[src/rtl/msrh_sched_entry_multi_src.sv]
// msrh_sched_entry_multi_src: one issue-queue slot with NUM_SRC operands,
// speculative wakeup, cancel-driven replay and branch/flush kill.
module msrh_sched_entry_multi_src #(
  parameter int NUM_SRC    = 3,
  parameter int WAKE_NUM   = 4,
  parameter int CANCEL_NUM = 2,
  parameter int RNID_W     = 7,
  parameter int CMT_ID_W   = 6,
  parameter int BR_W       = 8,
  parameter int REPLAY_MAX = 3,
  localparam int RC_W  = $clog2(REPLAY_MAX+1),
  localparam int TAG_W = $clog2(BR_W)
) (
  input  logic                         i_clk,
  input  logic                         i_reset_n,
  input  logic                         i_put,
  input  logic [CMT_ID_W-1:0]          i_put_cmt_id,
  input  logic [NUM_SRC-1:0]           i_put_src_valid,
  input  logic [NUM_SRC*RNID_W-1:0]    i_put_src_rnid,
  input  logic [NUM_SRC-1:0]           i_put_src_ready,
  input  logic [BR_W-1:0]              i_put_br_mask,
  input  logic [WAKE_NUM-1:0]          i_wake_valid,
  input  logic [WAKE_NUM*RNID_W-1:0]   i_wake_rnid,
  input  logic [WAKE_NUM-1:0]          i_wake_spec,
  input  logic [CANCEL_NUM-1:0]        i_cancel_valid,
  input  logic [CANCEL_NUM*RNID_W-1:0] i_cancel_rnid,
  input  logic                         i_picked,
  input  logic                         i_pipe_done,
  input  logic                         i_pipe_except,
  input  logic                         i_commit,
  input  logic [CMT_ID_W-1:0]          i_commit_cmt_id,
  input  logic                         i_flush,
  input  logic                         i_br_upd,
  input  logic [TAG_W-1:0]             i_br_tag,
  input  logic                         i_br_mispred,
  output logic                         o_valid,
  output logic                         o_ready,
  output logic [NUM_SRC-1:0]           o_src_ready,
  output logic                         o_done,
  output logic                         o_finish,
  output logic                         o_except,
  output logic [RC_W-1:0]              o_replay_cnt,
  output logic [CMT_ID_W-1:0]          o_cmt_id
);

  typedef enum logic [2:0] {
    S_INIT, S_WAIT, S_ISSUED, S_DONE, S_WCMP, S_DEAD
  } state_t;

  state_t                    state_q;
  logic                      valid_q;
  logic [CMT_ID_W-1:0]       cmt_id_q;
  logic [NUM_SRC-1:0]        src_valid_q;
  logic [NUM_SRC*RNID_W-1:0] src_rnid_q;
  logic [NUM_SRC-1:0]        ready_q;
  logic [NUM_SRC-1:0]        spec_ready_q;
  logic [NUM_SRC-1:0]        spec_used_q;
  logic [BR_W-1:0]           br_mask_q;
  logic                      except_q;
  logic [RC_W-1:0]           replay_q;

  logic                      put_now;
  logic [NUM_SRC-1:0]        cur_v, cur_r, cur_sr;
  logic [NUM_SRC*RNID_W-1:0] cur_rnid;
  logic [NUM_SRC-1:0]        ns_hit, sp_hit, cn_hit;
  logic [NUM_SRC-1:0]        rdy, srdy;
  logic                      spec_ok, all_rdy, kill, put_kill;
  logic                      replay_cancel, commit_hit, release_now;
  logic [BR_W-1:0]           br_clr;

  // On the put cycle the incoming fields stand in for the latched ones.
  assign put_now  = i_put & (state_q == S_INIT);
  assign cur_v    = put_now ? i_put_src_valid : src_valid_q;
  assign cur_r    = put_now ? i_put_src_ready : ready_q;
  assign cur_sr   = put_now ? '0 : spec_ready_q;
  assign cur_rnid = put_now ? i_put_src_rnid : src_rnid_q;
  assign spec_ok  = replay_q < RC_W'(REPLAY_MAX);

  always_comb begin
    ns_hit = '0;
    sp_hit = '0;
    cn_hit = '0;
    for (int k = 0; k < NUM_SRC; k++) begin
      for (int w = 0; w < WAKE_NUM; w++) begin
        if (cur_v[k] && i_wake_valid[w] &&
            i_wake_rnid[w*RNID_W +: RNID_W] == cur_rnid[k*RNID_W +: RNID_W]) begin
          if (i_wake_spec[w]) begin
            if (spec_ok) sp_hit[k] = 1'b1;
          end else begin
            ns_hit[k] = 1'b1;
          end
        end
      end
      for (int c = 0; c < CANCEL_NUM; c++) begin
        if (cur_v[k] && i_cancel_valid[c] &&
            i_cancel_rnid[c*RNID_W +: RNID_W] == cur_rnid[k*RNID_W +: RNID_W])
          cn_hit[k] = 1'b1;
      end
    end
  end

  assign rdy           = cur_r | ns_hit;
  assign srdy          = (cur_sr | sp_hit) & ~cn_hit;
  assign all_rdy       = &(~cur_v | rdy | srdy);
  assign br_clr        = i_br_upd ? (BR_W'(1) << i_br_tag) : '0;
  assign kill          = i_flush | (i_br_upd & i_br_mispred & br_mask_q[i_br_tag]);
  assign put_kill      = i_br_upd & i_br_mispred & i_put_br_mask[i_br_tag];
  assign replay_cancel = |(cn_hit & spec_used_q);
  assign commit_hit    = i_commit & (i_commit_cmt_id == cmt_id_q);
  assign release_now   = commit_hit &
                         (state_q == S_DONE || state_q == S_WCMP || state_q == S_DEAD);

  assign o_valid      = valid_q;
  assign o_ready      = valid_q & (state_q == S_WAIT) & ~kill & all_rdy;
  assign o_src_ready  = valid_q ? (rdy | srdy) : '0;
  assign o_done       = (state_q == S_DONE);
  assign o_finish     = release_now;
  assign o_except     = except_q;
  assign o_replay_cnt = replay_q;
  assign o_cmt_id     = cmt_id_q;

  always_ff @(posedge i_clk) begin
    if (!i_reset_n) begin
      state_q      <= S_INIT;
      valid_q      <= 1'b0;
      cmt_id_q     <= '0;
      src_valid_q  <= '0;
      src_rnid_q   <= '0;
      ready_q      <= '0;
      spec_ready_q <= '0;
      spec_used_q  <= '0;
      br_mask_q    <= '0;
      except_q     <= 1'b0;
      replay_q     <= '0;
    end else begin
      br_mask_q    <= br_mask_q & ~br_clr;
      ready_q      <= rdy;
      spec_ready_q <= srdy;
      unique case (state_q)
        S_INIT: if (i_put) begin
          state_q     <= put_kill ? S_DEAD : S_WAIT;
          valid_q     <= 1'b1;
          cmt_id_q    <= i_put_cmt_id;
          src_valid_q <= i_put_src_valid;
          src_rnid_q  <= i_put_src_rnid;
          br_mask_q   <= i_put_br_mask & ~br_clr;
          spec_used_q <= '0;
          except_q    <= 1'b0;
        end
        S_WAIT: begin
          if (kill) state_q <= S_DEAD;
          else if (i_picked && o_ready) begin
            state_q     <= S_ISSUED;
            spec_used_q <= srdy & ~rdy & cur_v;
          end
        end
        S_ISSUED: begin
          if (kill) state_q <= S_DEAD;
          else if (replay_cancel) begin
            state_q      <= S_WAIT;
            spec_ready_q <= '0;
            spec_used_q  <= '0;
            if (spec_ok) replay_q <= replay_q + RC_W'(1);
          end else if (i_pipe_done) begin
            state_q  <= S_DONE;
            except_q <= i_pipe_except;
          end
        end
        S_DONE:  state_q <= kill ? S_DEAD : S_WCMP;
        S_WCMP, S_DEAD: ;
        default: state_q <= S_INIT;
      endcase
      if (release_now) begin
        state_q      <= S_INIT;
        valid_q      <= 1'b0;
        cmt_id_q     <= '0;
        src_valid_q  <= '0;
        ready_q      <= '0;
        spec_ready_q <= '0;
        spec_used_q  <= '0;
        except_q     <= 1'b0;
        replay_q     <= '0;
      end
    end
  end

  always_ff @(posedge i_clk)
    if (i_reset_n) assert (!(i_put && state_q != S_INIT));

endmodule

[config.mk]
export PLATFORM = asap7
export DESIGN_NAME = msrh_sched_entry_multi_src
export DESIGN_NICKNAME = d
export VERILOG_FILES = /design/src/rtl/msrh_sched_entry_multi_src.sv
export SDC_FILE = /design/constraint.sdc
export NUM_CORES = 1
export LEC_CHECK = 0
export ABC_AREA = 1
export BUFFER_PORTS_ARGS = -buffer_cell BUFx2_ASAP7_75t_R
export CORE_ASPECT_RATIO = 0.5
export CORE_MARGIN = 1.5
export CORE_UTILIZATION = 28
export CORNER = WC
export DETAILED_ROUTE_END_ITERATION = 8
export GPL_ROUTABILITY_DRIVEN = 0
export RECOVER_POWER = 100
export SLEW_MARGIN = 0
export SYNTH_ARGS = -nofsm -noshare
export SYNTH_HDL_FRONTEND = slang
export SYNTH_SLANG_ARGS = --single-unit
[constraint.sdc]
# times in ps, capacitances in fF
create_clock -name i_clk -period 685 [get_ports i_clk]
set_clock_uncertainty 20 [all_clocks]
set_input_delay 68.5 -clock i_clk [delete_from_list [all_inputs] [get_ports i_clk]]
set_output_delay 68.5 -clock i_clk [all_outputs]
set_load 3 [all_outputs]
[asap7_excerpts/config.mk]
# Excerpt of asap7/config.mk
# A value set with ?= is a default, which the design's own settings replace.
export DONT_USE_CELLS          = *x1p*_ASAP7* *xp*_ASAP7*
export DONT_USE_CELLS          += SDF* ICG*
export IO_PLACER_H             ?= M4
export IO_PLACER_V             ?= M5
export MIN_ROUTING_LAYER       ?= M2
export MIN_CLK_ROUTING_LAYER   ?= M4
export MAX_ROUTING_LAYER       ?= M7
[asap7_excerpts/tech.lef]
# Excerpt of asap7/lef/asap7_tech_1x_201209.lef
LAYER M2
  TYPE ROUTING ;
  DIRECTION HORIZONTAL ;
  WIDTH 0.018 ;
  PITCH 0.045 0.036 ;
END M2
LAYER M3
  TYPE ROUTING ;
  DIRECTION VERTICAL ;
  PITCH 0.036 ;
  WIDTH 0.018 ;
END M3
LAYER M4
  TYPE ROUTING ;
  DIRECTION HORIZONTAL ;
  PITCH 0.048 ;
  WIDTH 0.024 ;
END M4
LAYER M5
  TYPE ROUTING ;
  DIRECTION VERTICAL ;
  PITCH 0.048 ;
  WIDTH 0.024 ;
END M5
LAYER M6
  TYPE ROUTING ;
  DIRECTION HORIZONTAL ;
  PITCH 0.064 ;
  WIDTH 0.032 ;
END M6
LAYER M7
  TYPE ROUTING ;
  DIRECTION VERTICAL ;
  PITCH 0.064 ;
  WIDTH 0.032 ;
  TYPE ROUTING ;
  DIRECTION VERTICAL ;
END M7
# Excerpt of asap7/lef/asap7sc7p5t_28_R_1x_220121a.lef
SITE asap7sc7p5t
  CLASS CORE ;
  SIZE 0.054 BY 0.270 ;
END asap7sc7p5t
[asap7_excerpts/setRC.tcl]
# Excerpt of asap7/setRC.tcl
# Resistance in kohm and capacitance in fF, per um of wire. Final timing uses extracted values instead.
set_layer_rc -layer M2 -resistance 4.62311E-02 -capacitance 1.84542E-01
set_layer_rc -layer M3 -resistance 3.63251E-02 -capacitance 1.53955E-01
set_layer_rc -layer M4 -resistance 2.03083E-02 -capacitance 1.89434E-01
set_layer_rc -layer M5 -resistance 1.93005E-02 -capacitance 1.71593E-01
set_layer_rc -layer M6 -resistance 1.18619E-02 -capacitance 1.76146E-01
set_layer_rc -layer M7 -resistance 1.25311E-02 -capacitance 1.47030E-01
set_wire_rc -signal -resistance 3.23151E-02 -capacitance 1.73323E-01
set_wire_rc -clock -resistance 5.13971E-02 -capacitance 1.44549E-01
[asap7_excerpts/cells.lib]
/* Excerpt of the cell library that the flow read, with its values unchanged. Cells: for some kinds
   of gate, the type with the most total area after synthesis (run 1). Some cells of the worst setup
   path after synthesis (run 1) are included. Some of that path's arcs have their delay table, in
   full. Where several tables fit an arc's edges, the slowest sets its delay; tables that set no
   delay on this path are left out. Units and nominal conditions, the same in each file, are given
   once. Other cells, attributes and tables are omitted. */
/* asap7/lib/NLDM/asap7sc7p5t_AO_RVT_SS_nldm_211120.lib.gz */
library (asap7sc7p5t_AO_RVT_SS_nldm_211120) {
  delay_model : table_lookup;
  capacitive_load_unit (1,ff);
  leakage_power_unit : "1pW";
  time_unit : "1ps";
  voltage_unit : "1V";
  nom_temperature : 100;
  nom_voltage : 0.63;
  operating_conditions (PVT_0P63V_100C) {
    process : 1;
    temperature : 100;
    voltage : 0.63;
  }
  lu_table_template (delay_template_7x7_x1) {
    variable_1 : input_net_transition;
    variable_2 : total_output_net_capacitance;
  }
  cell (AO22x1_ASAP7_75t_R) {
    area : 0.13122;
    pin (Y) {
      direction : output;
      function : "(A1 * A2) + (B1 * B2)";
      max_capacitance : 46.08;
      timing () {
        related_pin : "B1";
        timing_sense : positive_unate;
        timing_type : combinational;
        when : "(!A1 * A2 * B2)";
        cell_rise (delay_template_7x7_x1) {
          index_1 ("5, 10, 20, 40, 80, 160, 320");
          index_2 ("0.72, 1.44, 2.88, 5.76, 11.52, 23.04, 46.08");
          values ( \
            "29.6398, 35.2964, 45.2885, 64.0929, 101.048, 174.706, 321.846", \
            "30.9194, 36.5739, 46.5651, 65.3778, 102.34, 175.998, 323.118", \
            "33.4205, 39.0667, 49.0669, 67.8894, 104.861, 178.524, 325.665", \
            "38.2289, 43.9043, 53.9347, 72.7806, 109.762, 183.43, 330.582", \
            "45.7891, 51.6421, 61.8388, 80.8594, 117.851, 191.51, 338.659", \
            "56.726, 62.8432, 73.3037, 92.3975, 129.652, 203.318, 350.505", \
            "72.019, 78.7282, 89.6684, 109.098, 146.345, 220.284, 368.092" \
          );
        }
      }
    }
    pin (A1) {
      direction : input;
      capacitance : 0.347415;
    }
    pin (A2) {
      direction : input;
      capacitance : 0.380679;
    }
    pin (B1) {
      direction : input;
      capacitance : 0.36981;
    }
    pin (B2) {
      direction : input;
      capacitance : 0.395381;
    }
  }
  cell (AOI21x1_ASAP7_75t_R) {
    area : 0.11664;
    leakage_power () {
      value : 1808.77;
    }
    pin (Y) {
      direction : output;
      function : "(!A1 * !B) + (!A2 * !B)";
      max_capacitance : 23.04;
    }
    pin (A1) {
      direction : input;
      capacitance : 1.02945;
    }
    pin (A2) {
      direction : input;
      capacitance : 0.885352;
    }
    pin (B) {
      direction : input;
      capacitance : 1.06635;
    }
  }
}
/* asap7/lib/NLDM/asap7sc7p5t_OA_RVT_SS_nldm_211120.lib.gz */
library (asap7sc7p5t_OA_RVT_SS_nldm_211120) {
  cell (OAI21x1_ASAP7_75t_R) {
    area : 0.11664;
    leakage_power () {
      value : 1909.21;
    }
    pin (Y) {
      direction : output;
      function : "(!A1 * !A2) + (!B)";
      max_capacitance : 46.08;
    }
    pin (A1) {
      direction : input;
      capacitance : 1.02824;
    }
    pin (A2) {
      direction : input;
      capacitance : 0.874367;
    }
    pin (B) {
      direction : input;
      capacitance : 1.16756;
    }
  }
}
/* asap7/lib/NLDM/asap7sc7p5t_SEQ_RVT_SS_nldm_220123.lib */
library (asap7sc7p5t_SEQ_RVT_SS_nldm_220123) {
  cell (DFFHQNx1_ASAP7_75t_R) {
    area : 0.2916;
    leakage_power () {
      value : 3148.24;
    }
    pin (QN) {
      direction : output;
      function : "IQN";
      max_capacitance : 46.08;
    }
    pin (CLK) {
      direction : input;
      capacitance : 0.446638;
    }
    pin (D) {
      direction : input;
      capacitance : 0.524726;
    }
    ff (IQN,IQNN) {
      clocked_on : "CLK";
      next_state : "!D";
    }
  }
}
/* asap7/lib/NLDM/asap7sc7p5t_SIMPLE_RVT_SS_nldm_211120.lib.gz */
library (asap7sc7p5t_SIMPLE_RVT_SS_nldm_211120) {
  lu_table_template (delay_template_7x7_x1) {
    variable_1 : input_net_transition;
    variable_2 : total_output_net_capacitance;
  }
  cell (NAND2x1_ASAP7_75t_R) {
    area : 0.08748;
    leakage_power () {
      value : 1019.9;
    }
    pin (Y) {
      direction : output;
      function : "(!A) + (!B)";
      max_capacitance : 46.08;
      timing () {
        related_pin : "A";
        timing_sense : negative_unate;
        timing_type : combinational;
        cell_rise (delay_template_7x7_x1) {
          index_1 ("5, 10, 20, 40, 80, 160, 320");
          index_2 ("0.72, 1.44, 2.88, 5.76, 11.52, 23.04, 46.08");
          values ( \
            "15.0962, 19.883, 29.2549, 47.7918, 84.6969, 158.391, 305.688", \
            "16.7544, 21.5823, 30.9931, 49.4975, 86.3887, 160.096, 307.408", \
            "20.3222, 25.1208, 34.5319, 53.1347, 90.0094, 163.691, 310.89", \
            "27.0473, 32.5429, 42.1174, 60.3528, 97.3364, 171.251, 318.23", \
            "36.5192, 44.0199, 56.3233, 75.6876, 112.783, 186.234, 333.076", \
            "49.6106, 59.9014, 76.6312, 102.907, 143.096, 216.843, 363.528", \
            "67.8863, 81.7722, 104.887, 140.586, 195.538, 278.349, 425.004" \
          );
        }
      }
    }
    pin (A) {
      direction : input;
      capacitance : 0.924899;
    }
    pin (B) {
      direction : input;
      capacitance : 0.924444;
    }
  }
  cell (NOR2x1_ASAP7_75t_R) {
    area : 0.08748;
    leakage_power () {
      value : 1352.53;
    }
    pin (Y) {
      direction : output;
      function : "(!A * !B)";
      max_capacitance : 46.08;
      timing () {
        related_pin : "B";
        timing_sense : negative_unate;
        timing_type : combinational;
        cell_fall (delay_template_7x7_x1) {
          index_1 ("5, 10, 20, 40, 80, 160, 320");
          index_2 ("0.72, 1.44, 2.88, 5.76, 11.52, 23.04, 46.08");
          values ( \
            "10.1934, 13.9223, 20.9734, 34.9962, 62.8774, 118.555, 229.875", \
            "11.8605, 15.5936, 22.746, 36.7519, 64.6009, 120.45, 231.687", \
            "15.4593, 19.281, 26.4083, 40.5106, 68.3756, 124.102, 235.211", \
            "20.5977, 25.8017, 33.9297, 48.0459, 75.9674, 131.651, 242.712", \
            "27.8939, 35.2207, 46.3748, 63.4005, 91.3216, 146.939, 257.706", \
            "38.4387, 48.4326, 64.1508, 87.6635, 122.453, 178.686, 287.481", \
            "53.7454, 67.3051, 89.0294, 120.683, 169.392, 239.551, 352.34" \
          );
        }
      }
    }
    pin (A) {
      direction : input;
      capacitance : 0.940205;
    }
    pin (B) {
      direction : input;
      capacitance : 0.955654;
    }
  }
}
## Use of the excerpt's cells after synthesis (run 1)

Instances and area:

| cell | count | total area (µm²) |
|---|---|---|
| DFFHQNx1 | 54 | 15.746 |
| NOR2x1 | 175 | 15.309 |
| OAI21x1 | 119 | 13.880 |
| NAND2x1 | 151 | 13.209 |
| AOI21x1 | 93 | 10.848 |
| AO22x1 | 4 | 0.525 |
| other types (31) | 477 | 47.983 |
| total | 1,073 | 117.500 |

## Cell delays on the worst setup path before layout (run 1)

No wires, ideal clock.

| launch | value |
|---|---|
| kind | register to register |
| launch clock arrival | 0.0 ps |

Arcs:

| cell | timing arc | edge in and out | slew at the input (ps) | load (fF) | cell delay (ps) | arrival at the output (ps) |
|---|---|---|---|---|---|---|
| DFFHQNx1 | CLK->QN | rise->fall | 0.0 | 5.46 | 105.6 | 105.6 |
| NAND2x1 | A->Y | fall->rise | 78.9 | 2.88 | 56.0 | 161.5 |
| NOR2x2 | B->Y | rise->fall | 64.7 | 4.50 | 37.4 | 199.0 |
| BUFx6f | A->Y | fall->fall | 38.4 | 9.15 | 41.8 | 240.8 |
| AOI21x1 | A2->Y | fall->rise | 23.0 | 4.93 | 46.4 | 287.2 |
| NOR2x2 | A->Y | rise->fall | 82.2 | 3.61 | 41.8 | 329.0 |
| INVx1 | A->Y | fall->rise | 42.0 | 1.26 | 25.5 | 354.5 |
| AO22x1 | B1->Y | rise->rise | 29.8 | 0.91 | 37.3 | 391.8 |
| NOR2x1 | A->Y | rise->fall | 23.7 | 0.89 | 19.5 | 411.3 |
| NAND2x1 | A->Y | fall->rise | 19.3 | 0.96 | 21.6 | 433.0 |
| NOR2x1 | B->Y | rise->fall | 25.4 | 1.96 | 23.7 | 456.6 |
| NOR2x1 | A->Y | fall->rise | 29.6 | 1.17 | 23.5 | 480.1 |
| OAI21x1 | B->Y | rise->fall | 26.3 | 3.93 | 32.8 | 512.9 |
| NAND2x1 | A->Y | fall->rise | 45.6 | 2.04 | 38.3 | 551.2 |
| NAND3x1 | C->Y | rise->fall | 45.8 | 1.83 | 26.1 | 577.3 |
| NOR2x1 | B->Y | fall->rise | 29.2 | 1.83 | 26.5 | 603.8 |
| NOR2x1 | B->Y | rise->fall | 36.2 | 2.25 | 29.0 | 632.8 |
| AND2x2 | B->Y | fall->fall | 35.8 | 1.81 | 40.6 | 673.4 |
| NOR2x2 | A->Y | fall->rise | 19.3 | 0.52 | 15.0 | 688.4 |

| at the end point | value |
|---|---|
| arrival | 688.4 ps |
| required time | 635.4 ps |
| slack | -53.0 ps |

==> results of run 1 <==
==> power by group through the flow <==
stage | logic (µW) | clock network, µW | registers, µW
after detailed placement | 662 | 0 | 126
after floorplan | 499 | 0 | 124
final | 719 | 53.6 | 122
after global routing | 747 | 56.4 | 123
after CTS | 694 | 54.3 | 122
after global placement | 661 | 0 | 126
==> metal layers <==
metal / global-route usage / share of wire
M7: 0 / 0
M6: 0 / 0
M5: 0.0296 / 0.060
M4: 0.0234 / 0.090
M3: 0.170 / 0.50
M2: 0.163 / 0.35
==> logic make-up after synthesis <==
| group | after synthesis | share of synthesized area |
|---|---|---|
| XOR/XNOR | 31 | 0.0423 |
| flip-flops | 54 | 0.134 |
| buffers and inverters | 206 | 0.0993 |
| AO/OA/AOI/OAI | 291 | 0.293 |
| AND/OR/NAND/NOR | 491 | 0.432 |
==> sequential cells by signal, summed over array words and instances, names as in the netlist <==
| signal | count |
|---|---|
| src_rnid_q | 21 |
| br_mask_q | 8 |
| o_cmt_id | 6 |
| ready_q | 3 |
| spec_ready_q | 3 |
| spec_used_q | 3 |
| src_valid_q | 3 |
| state_q | 3 |
| o_replay_cnt | 2 |
| o_except | 1 |
| o_valid | 1 |
==> Yosys cell counts (20+ instances only) <==
library cell,count
XOR2x2,28
NOR2x1,175
BUFx2,20
AOI21x1,93
DFFHQNx1,54
NAND3x1,43
AND2x2,29
INVx1,164
AO21x1,23
NAND2x1,151
OAI21x1,119
NOR3x1,37
==> through the flow <==
stage,instances,TNS (ps)
CTS,1472,-871
floorplan,1073,-181
global route,1483,-1619
finish,1483,-1241
detailed placement,1445,-543
global placement,1445,-479
==> worst min path at each step <==
| stage | to | depth (start not counted) | startpoint | slack, ps |
|---|---|---|---|---|
| final | br_mask_q[6] | 2 | i_put_br_mask[6] | 10 |
| after global routing | br_mask_q[1] | 2 | i_put_br_mask[1] | 7 |
| after CTS | br_mask_q[6] | 2 | i_put_br_mask[6] | 8 |
| after detailed placement | o_replay_cnt[1] | 1 | o_replay_cnt[1] | 66 |
| after global placement | o_replay_cnt[1] | 1 | o_replay_cnt[1] | 65 |
| after floorplan | o_replay_cnt[1] | 1 | o_replay_cnt[1] | 62 |
==> cell type report <==
class	count	area [µm²]
Timing Repair Buffer	307	26.5
Clock buffer	5	0.875
Clock inverter	3	0.744
Multi-Input combinational cell	814	92.0
Fill cell	2053	267
Sequential cell	54	15.7
Tap cell	133	3.88
Inverter	167	7.46
==> timing repair <==
action | CTS | global route
gates cloned | 1 | 0
pin swaps | 23 | 30
hold buffers | 0 | 0
gates resized for setup | 29 | 44
setup buffers | 18 | 12
endpoints found under the setup margin | 15 | 16
==> worst register-to-register path: stages, from the launching register on <==
cell and delay (ps):
DFFHQNx1 84, BUFx3 39, NAND3x2 44, NOR2x2 43, BUFx6f 44, BUFx3 50, NOR2x2 22, OAI21x1 18
NAND2x1 28, NOR2x1 27, NAND2x1 31, NOR2x1 33, AO21x1 44, OAI21x1 33, INVx2 20, OAI21x1 27
NOR2x2 25, BUFx2 32, BUFx2 29, AOI21x1 33, OAI21x1 24, AOI21x1 20
==> reports/metrics.yaml, run 1 <==
power_and_ir_drop:
  p_sw_frac: 0.512
  max-vdd-ir-drop_mv: 2.33
  seq_power_share: 0.136
  power_density_mw_per_mm2: 6080
  clkPwrFrac: 0.060
  p_int_uw: 435
  leakage_uw: 1.69
  power_uw: 895
  p_comb_frac: 0.804
  switchingPower_uw: 458
global_routing:
  grt_pass1_vias: 9448
  grt_pass1_wl_mm: 5.40
  grt-ovfl-total: 0
  grt_max_degree: 25
  grt_usage: 0.0797
synth:
  synth-seq-area-share: 0.134
  syn_area_um2: 118
  syn_inst: 1073
  yosysUniqueCellTypes: 37
  yosys_warnings: 1
  synthFlopType: "DFFHQNx1"
  synth_nets: 1185
  synth.avg_cell_area_um2: 0.110
  async_flop_share: 0
  yosysTopAreaCell: "DFFHQNx1"
  synth_top_area_share: 0.134
  yosys-top-cells-area: "DFFHQNx1, NOR2x1, OAI21x1"
  ys_ff_latch: 54
drt:
  m3_length_mm: 1.84
  drtIter0Drc: 121
  drc: 0
  routed_wl_mm: 3.71
  wl_m2_mm: 1.31
  viasPerCell: 6.89
  wl_m4_um: 335
  ant_nets: 0
  dr.pass1.iters: 4
  wl_per_cell_um: 2.50
  via_count: 10200
sta:
  fmaxAchievable_mhz: 1240
  fin_crit_sh: 1.18
  finalSetupViolCount: 16
  hold_viol: 0
  rsz0062_at_grt: "true"
  drv_slew: 0
  slew_headroom: 0.317
  min_period_ps: 806
  max_slew.worst_pin.slew_ps: 219
  hold_slack_ps: 10.2
  setup_ws_ps: -121
cells_and_area:
  post-route-util: 0.355
  layout.nets: 1461
  antenna_cells_inserted: 0
  drive_gt1_frac: 0.343
  mostFrequentLayoutCell: "BUFx2"
  finalInstanceArea_um2: 147
  mostFrequentLayoutCells: "BUFx2, NOR2x1, INVx1"
  areaGrowthSynthToFinish_pct: 25.2
critical_path:
  reg2reg_slack_ps: -104
  worstPathRequired_ps: 597
  crit_path_max_fanout: 8
  crit_chain: "BUFx3 -> NAND3x2 -> NOR2x2 -> BUFx6f -> BUFx3 -> NOR2x2 -> OAI21x1 -> NAND2x1 -> NOR2x1 -> NAND2x1 -> NOR2x1 -> AO21x1 -> OAI21x1 -> INVx2 -> OAI21x1 -> NOR2x2 -> BUFx6f"
  reg2regPathDepth: 21
  cp-end-kind: "primary output"
  worst-path-stages: 17
  crit_family: "simple AND/OR/NAND/NOR gates"
  r2r_start: "state_q[2]"
  crit_path_start: "state_q[2]"
  crit_buf_inv: 5
  cp-endpoint: "o_ready"
  max_stage_delay_ps: 84
  crit_type: "reg -> out"
  cpMaxStageDelayCell: "DFFHQNx1"
  r2r-end: "spec_used_q[0]"
  cp.arrival_ps: 717
  critPathLaunchType: "flip-flop"
clock_network:
  cts_tree: "built"
  cts_buffer_depth: 2
  cts-htree-levels: 2
  clk_pin_slew_ps: 31
  cts_buffers: 5
  insertion_delay_ps: 77
  cts-root-buf: "BUFx8"
  clock_sinks: 54
floorplanning:
  num_io_pins: 128
  rows: 53
  design.core.area_um2: 414
  dieWidth_um: 32.0
  die-area_um2: 559
  die_h_um: 17.5
  start_util: 0.284
placed_design:
  post_dp_cell_area_um2: 140
  numPortBuffers: 127
  dp_slack_ps: -58.9
  hpwlAfterDp_mm: 3.19
min_path:
  hold_class: "in -> reg"
outcome:
  violations: "negative setup slack"
  status: "complete, but fails checks"
job:
  maxCapViolCount: 0
Power figures use the tool's default switching activity.
==> run 2: changes to the inputs <==
Settings changed: CORE_MARGIN 1.5 to 1.
==> run 2 against run 1 <==
Net effect: the run still ends with negative setup slack unresolved; total power grew 5.6%; final area grew 2.1%; sequential power is essentially flat; critical path type unchanged; critical endpoint unchanged; largest cell class unchanged.
==> reports/metrics.yaml, run 2 (synthesis results as in run 1) <==
outcome:
  violations: "negative setup slack"
  status: "complete, but fails checks"
power_and_ir_drop:
  power_density_mw_per_mm2: 6290  # +3.4%
  max-vdd-ir-drop_mv: 2.03  # -13%
  leakage_uw: 1.74  # +3.3%
clock_network:
  clk_pin_slew_ps: 32  # about the same
  cts-root-buf: "BUFx8"
  insertion_delay_ps: 78  # about the same
  cts_hold_buf: 0  # unchanged
  cts-htree-levels: 2  # unchanged
  clock_sinks: 54  # unchanged
  cts_tree: "built"
  cts_buffers: 5  # unchanged
  cts_buffer_depth: 2  # unchanged
global_routing:
  grt_max_degree: 22  # -12%
  grt-ovfl-total: 0  # unchanged
  grt_pass1_vias: 9340  # -1.1%
  grt_pass1_wl_mm: 5.22  # -3.3%
  grt_usage: 0.0853  # +0.00564
drt:
  ant_nets: 0  # unchanged
  routed_wl_mm: 3.68  # -0.84%
  drc: 0  # unchanged
  dr.pass1.iters: 4  # unchanged
  viasPerCell: 6.91  # +0.28%
  via_count: 10500  # +2.6%
  wl_m4_um: 311  # -7.2%
  wl_per_cell_um: 2.42  # -3.1%
  m3_length_mm: 1.83  # -0.76%
  wl_m2_mm: 1.38  # +5.3%
  drtIter0Drc: 118  # -2.5%
sta:
  hold_viol: 0  # unchanged
  max_slew.worst_pin.slew_ps: 222  # +3.66 ps
  rsz0062_at_grt: "true"
  min_period_ps: 820  # +14.5 ps
  fmaxAchievable_mhz: 1220  # -1.8%
  drv_slew: 0  # unchanged
  fin_crit_sh: 1.20  # +0.0211
  hold_slack_ps: 9.93  # -0.284 ps
  finalSetupViolCount: 15  # -1
  slew_headroom: 0.306  # -0.0114
  setup_ws_ps: -135  # -14.5 ps
critical_path:
  worstPathRequired_ps: 597  # about the same
  crit_path_start: "state_q[0]"
  critPathLaunchType: "flip-flop"
  r2r_start: "state_q[2]"
  crit_path_max_fanout: 4  # -4
  cp-end-kind: "primary output"
  reg2regPathDepth: 20  # -4.8%
  crit_type: "reg -> out"
  cp.arrival_ps: 732  # +14 ps
floorplanning:
  design.core.area_um2: 414  # unchanged
  die_h_um: 16.5  # -5.7%
  dieWidth_um: 31.0  # -3.1%
  start_util: 0.284  # unchanged
  num_io_pins: 128  # unchanged
  rows: 53  # unchanged
  die-area_um2: 511  # -8.7%
min_path:
  min-delay-start: "i_put_br_mask[1]"
  hold_class: "in -> reg"
  min_path_cells: 2  # unchanged
cells_and_area:
  finalInstanceArea_um2: 150  # +2.1%
  largest_reg_flops: 21  # unchanged
  layout.nets: 1495  # +2.3%
  mostFrequentLayoutCells: "BUFx2, NOR2x1, INVx1"
  mostFrequentLayoutCell: "BUFx2"
  areaGrowthSynthToFinish_pct: 27.9
  top_register: "src_rnid_q"
  drive_gt1_frac: 0.363  # +0.0198
  antenna_cells_inserted: 0  # unchanged
placed_design:
  hpwlAfterDp_mm: 3.12  # -2.2%
  numPortBuffers: 127  # unchanged
  post_dp_cell_area_um2: 141  # +0.36%
  dp_slack_ps: -66.8  # -7.83 ps
job:
  maxCapViolCount: 0  # unchanged
run 2: changes by cell type in the layout (fill, tap and decap cells not counted), moves of 3 or more:
| cell | change |
|---|---|
| BUFx4f | +4 |
| INVx2 | +4 |
| BUFx6f | -8 |
| BUFx2 | +29 |
| INVx1 | -3 |
| BUFx12f | +6 |
| BUFx3 | +4 |
run 2: critical path, cell delays in order, from the launching register on:
cell      delay [ps]
DFFHQNx1         105
NAND3x2           57
BUFx6f            44
BUFx4             45
NOR3x1            30
NOR2x1            51
BUFx3             42
AOI21x1           15
NAND2x1           34
NOR2x1            28
NAND3x1           26
NAND3x1           27
OAI21x1           31
INVx1             26
OAI21x1           29
NOR2x2            24
BUFx3             35
run 2: area by class of cell:
| class | count | area [µm²] |
|---|---|---|
| repair buffers | 342 | 29.8 |
| inverters | 167 | 7.49 |
| flip-flops and latches | 54 | 15.7 |
| fillers | 2031 | 264 |
| clock inverters | 3 | 0.496 |
| clock buffers | 5 | 0.875 |
| well taps | 133 | 3.88 |
| multi-input cells | 813 | 92.0 |
run 2: what timing repair did:
item,in CTS,in global routing
gates resized for setup,23,73
cloned,0,2
setup endpoints to repair,15,16
setup buffers,8,45
pin swaps,4,55
run 2: final timing paths:
| check | end | slack, ps |
|---|---|---|
| worst max-delay path | o_ready | -135 |
| worst min-delay path | br_mask_q[1] | 10 |
| worst min register to register | o_replay_cnt[1] | 68 |
| worst max register to register | spec_used_q[2] | -98 |
run 2: stage by stage:
stage	cells	utilization	TNS, ps	total power (µW)
after floorplan	1073	-	-181	623
after global placement	1456	0.340	-572	787
after detailed placement	1456	0.340	-673	788
after CTS	1472	0.346	-946	853
after global routing	1517	0.363	-1444	977
final	1517	0.363	-1114	945
run 2: layer usage:
| layer | vias up | global-route usage | share of wire |
|---|---|---|---|
| M7 | - | 0 | 0 |
| M6 | 0 | 0 | 0 |
| M5 | 2 | 0.0239 | 0.044 |
| M4 | 149 | 0.0161 | 0.085 |
| M3 | 579 | 0.183 | 0.50 |
| M2 | 5662 | 0.189 | 0.37 |
| M1 | 4085 | - | - |
run 2: report_power, final:
part / total (µW) / switching, µW / internal, µW / leakage, µW
Sequential: 123 / 15.5 / 107 / 0.145
Combinational: 770 / 422 / 346 / 1.58
Clock: 52.7 / 30.9 / 21.8 / 0.0212
==> run 3: changes to the inputs <==
Settings changed: ABC_AREA 1 to default, PLACE_DENSITY from default to 0.6.
==> run 3 against run 2 <==
Net effect: the run still ends with negative setup slack unresolved; flip-flop and latch count stayed put; clock power is 4.6% higher; wire length is 0.65% higher; sequential power hardly changed; largest cell class unchanged.
==> reports/metrics.yaml, run 3 <==
global_routing:
  grt_busiest_layer: "M2"
  grt_usage: 0.0947  # +0.00943
  grt_max_degree: 34  # +55%
  grt_use_m3: 0.196  # +0.0135
  grt_use_m4: 0.0285  # +0.0125
  grt_pass1_vias: 9586  # +2.6%
  m2_usage: 0.201  # +0.0118
  grt_pass1_wl_mm: 5.33  # +2.2%
  grt-ovfl-total: 0  # unchanged
sta:
  drv_slew: 0  # unchanged
  hold_viol: 0  # unchanged
  min_period_ps: 843  # +23.3 ps
  max_slew.worst_pin.slew_ps: 219  # -2.95 ps
  rsz0062_at_grt: "true"
  fmaxAchievable_mhz: 1190  # -2.8%
  setup_ws_ps: -158  # -23.3 ps
  finalSetupViolCount: 16  # +1
  fin_crit_sh: 1.23  # +0.0340
  slew_headroom: 0.315  # +0.00922
placed_design:
  post_dp_cell_area_um2: 122  # -13%
  numPortBuffers: 127  # unchanged
  hpwlAfterDp_mm: 3.06  # -2.2%
  dpl.cell_count: 1280  # -12%
cells_and_area:
  multi_input_area_um2: 78.1  # -15%
  mostFrequentLayoutCells: "BUFx2, INVx1, OR3x1"
  mostFrequentLayoutCell: "BUFx2"
  ff_latch_area_um2: 15.7  # unchanged
  antenna_cells_inserted: 0  # unchanged
  largest_reg_flops: 21  # unchanged
  layout.nets: 1293  # -14%
  top_register: "src_rnid_q"
  final_cells: 1308  # -14%
  nFillCells: 1807  # -11%
  finalInstanceArea_um2: 127  # -15%
  drive_gt1_frac: 0.498  # +0.136
  areaGrowthSynthToFinish_pct: 22.7
synth:
  synth.avg_cell_area_um2: 0.109  # -0.79%
  yosysUniqueCellTypes: 43  # +16%
  syn_inst: 955  # -11%
  yosys.area_share.simple: 0.370  # -0.0618
  yosys_warnings: 1  # unchanged
  yosys-top-cells-area: "DFFHQNx1, OR3x1, OA211x2"
  synthFlopType: "DFFHQNx1"
  synth_top_area_share: 0.152  # +0.0178
  synth-seq-area-share: 0.152  # +0.0178
  ys_ff_latch: 54  # unchanged
  synth_common_cells: "INVx1, OR3x1, AND3x1, AND2x2"
  yosysMostFrequentCell: "INVx1"
  syn_area_um2: 104  # -12%
  synth_nets: 1067  # -10%
  async_flop_share: 0  # unchanged
  synth_compound_area_frac: 0.298  # +0.00505
  synth_xor_area_frac: 0.0757  # +0.0334
  yosysTopAreaCell: "DFFHQNx1"
  synth_comb_area_leader: "simple AND/OR/NAND/NOR gates"
  synth_fa_ha_area_frac: 0  # unchanged
floorplanning:
  design.core.area_um2: 367  # -11%
  die-area_um2: 456  # -11%
  dieWidth_um: 29.2  # -5.6%
  die_h_um: 15.6  # -5.3%
  num_io_pins: 128  # unchanged
  start_util: 0.283  # -0.000745
  rows: 50  # -5.7%
clock_network:
  clock_sinks: 54  # unchanged
  cts_buffers: 5  # unchanged
  insertion_delay_ps: 79  # about the same
  cts_hold_buf: 0  # unchanged
  cts-root-buf: "BUFx8"
  cts_buffer_depth: 2  # unchanged
  clk_pin_slew_ps: 34  # +2 ps
  cts-htree-levels: 2  # unchanged
  cts_tree: "built"
job:
  maxCapViolCount: 0  # unchanged
critical_path:
  cp-endpoint: "o_ready"
  crit_path_max_fanout: 21  # +17
  crit_path_start: "state_q[2]"
  reg2reg_slack_ps: -113  # -15 ps
  r2r_start: "state_q[2]"
  max_stage_delay_ps: 94  # -11 ps
  crit_chain: "AND4x2 -> BUFx6f -> BUFx12f -> NOR2x2 -> OR2x2 -> AO222x2 -> OR4x1 -> OA211x2 -> AO21x2 -> AOI22x1 -> AND4x2 -> BUFx6f"
  cpMaxStageDelayCell: "DFFHQNx1"
  cp.arrival_ps: 755  # +23 ps
  cp-end-kind: "primary output"
  crit_type: "reg -> out"
  critPathLaunchType: "flip-flop"
  r2r-end: "spec_used_q[0]"
  worstPathRequired_ps: 597  # about the same
  reg2regPathDepth: 15  # -25%
power_and_ir_drop:
  max-vdd-ir-drop_mv: 1.54  # -24%
  leakage_uw: 1.54  # -11%
  power_density_mw_per_mm2: 5660  # -10%
drt:
  drtIter0Drc: 269  # +130%
  viasPerCell: 8.01  # +16%
  dr.pass1.iters: 4  # unchanged
  ant_nets: 0  # unchanged
  wl_per_cell_um: 2.83  # +17%
  drc: 0  # unchanged
  routed_wl_mm: 3.70  # +0.65%
  via_count: 10500  # -0.048%
outcome:
  violations: "negative setup slack"
  status: "complete, but fails checks"
min_path:
  hold_class: "in -> reg"
## run 3: cell count changes after synthesis, moves of 42 or more
| cell | before | now |
|---|---|---|
| NOR2x1 | 175 | 56 |
| OR3x1 | 6 | 73 |
| INVx1 | 164 | 118 |
| OAI21x1 | 119 | 24 |
| AOI21x1 | 93 | 27 |
| OR2x2 | 0 | 42 |
| AND3x1 | 17 | 59 |
| NAND2x1 | 151 | 51 |
| OA211x2 | 7 | 51 |
## run 3: area by class of cell
cell class,instances,area share
Inverter,118,0.0408
Clock buffer,5,0.00687
Multi-Input combinational cell,718,0.613
Timing Repair Buffer,284,0.182
Sequential cell,54,0.124
Tap cell,126,0.0289
Clock inverter,3,0.00447
## run 3: worst max-delay path: cells and delay by family, from the launching register on
kind,cells,cell delay (ps)
flops,1,94
simple gates,5,268
buf+inv,3,110
compound gates,4,195
## run 3: power breakdown
group / internal (µW) / leakage [µW] / switching, µW
Sequential: 105 / 0.146 / 17.2
Clock: 22.5 / 0.0228 / 32.6
Combinational: 279 / 1.38 / 263
Total: 406 / 1.54 / 313
## run 3: per-layer routing
metal	wire length (µm)	vias to the layer above
M1	-	3829
M7	0	-
M2	1240	5546
M6	0	0
M4	465	217
M3	1780	876
M5	213	4
## run 3: kinds of logic after synthesis
logic type | after synthesis
flip-flops | 54
XOR/XNOR | 49
AO/OA/AOI/OAI | 256
AND/OR/NAND/NOR | 413
buffers and inverters | 183
## run 3: how the worst min path moves through the flow
| stage | start | to | slack [ps] | cells past startpoint |
|---|---|---|---|---|
| finish | i_put_cmt_id[0] | o_cmt_id[0] | 18 | 2 |
| global route | i_put_cmt_id[0] | o_cmt_id[0] | 14 | 2 |
| CTS | i_put_cmt_id[0] | o_cmt_id[0] | 16 | 2 |
| detailed placement | o_replay_cnt[1] | o_replay_cnt[0] | 67 | 1 |
| global placement | o_replay_cnt[1] | o_replay_cnt[0] | 63 | 1 |
| floorplan | o_replay_cnt[1] | o_replay_cnt[0] | 60 | 1 |
## run 3: stage by stage
step / setup TNS [ps] / hold slack (ps) / utilization / setup WS [ps] / total power (µW)
floorplan: -230 / 60.3 / - / -63.1 / 518
global placement: -896 / 63.1 / 0.334 / -77.5 / 623
detailed placement: -1014 / 66.5 / 0.334 / -87.0 / 626
CTS: -1253 / 16.0 / 0.345 / -145 / 706
global route: -1653 / 14.2 / 0.347 / -167 / 739
finish: -1500 / 17.6 / 0.347 / -158 / 720
## run 3: what timing repair did
action | CTS | global route
setup endpoints to repair | 17 | 17
resized for setup | 36 | 18
gates cloned | 2 | 1
setup buffers | 13 | 4
pin swaps | 15 | 11
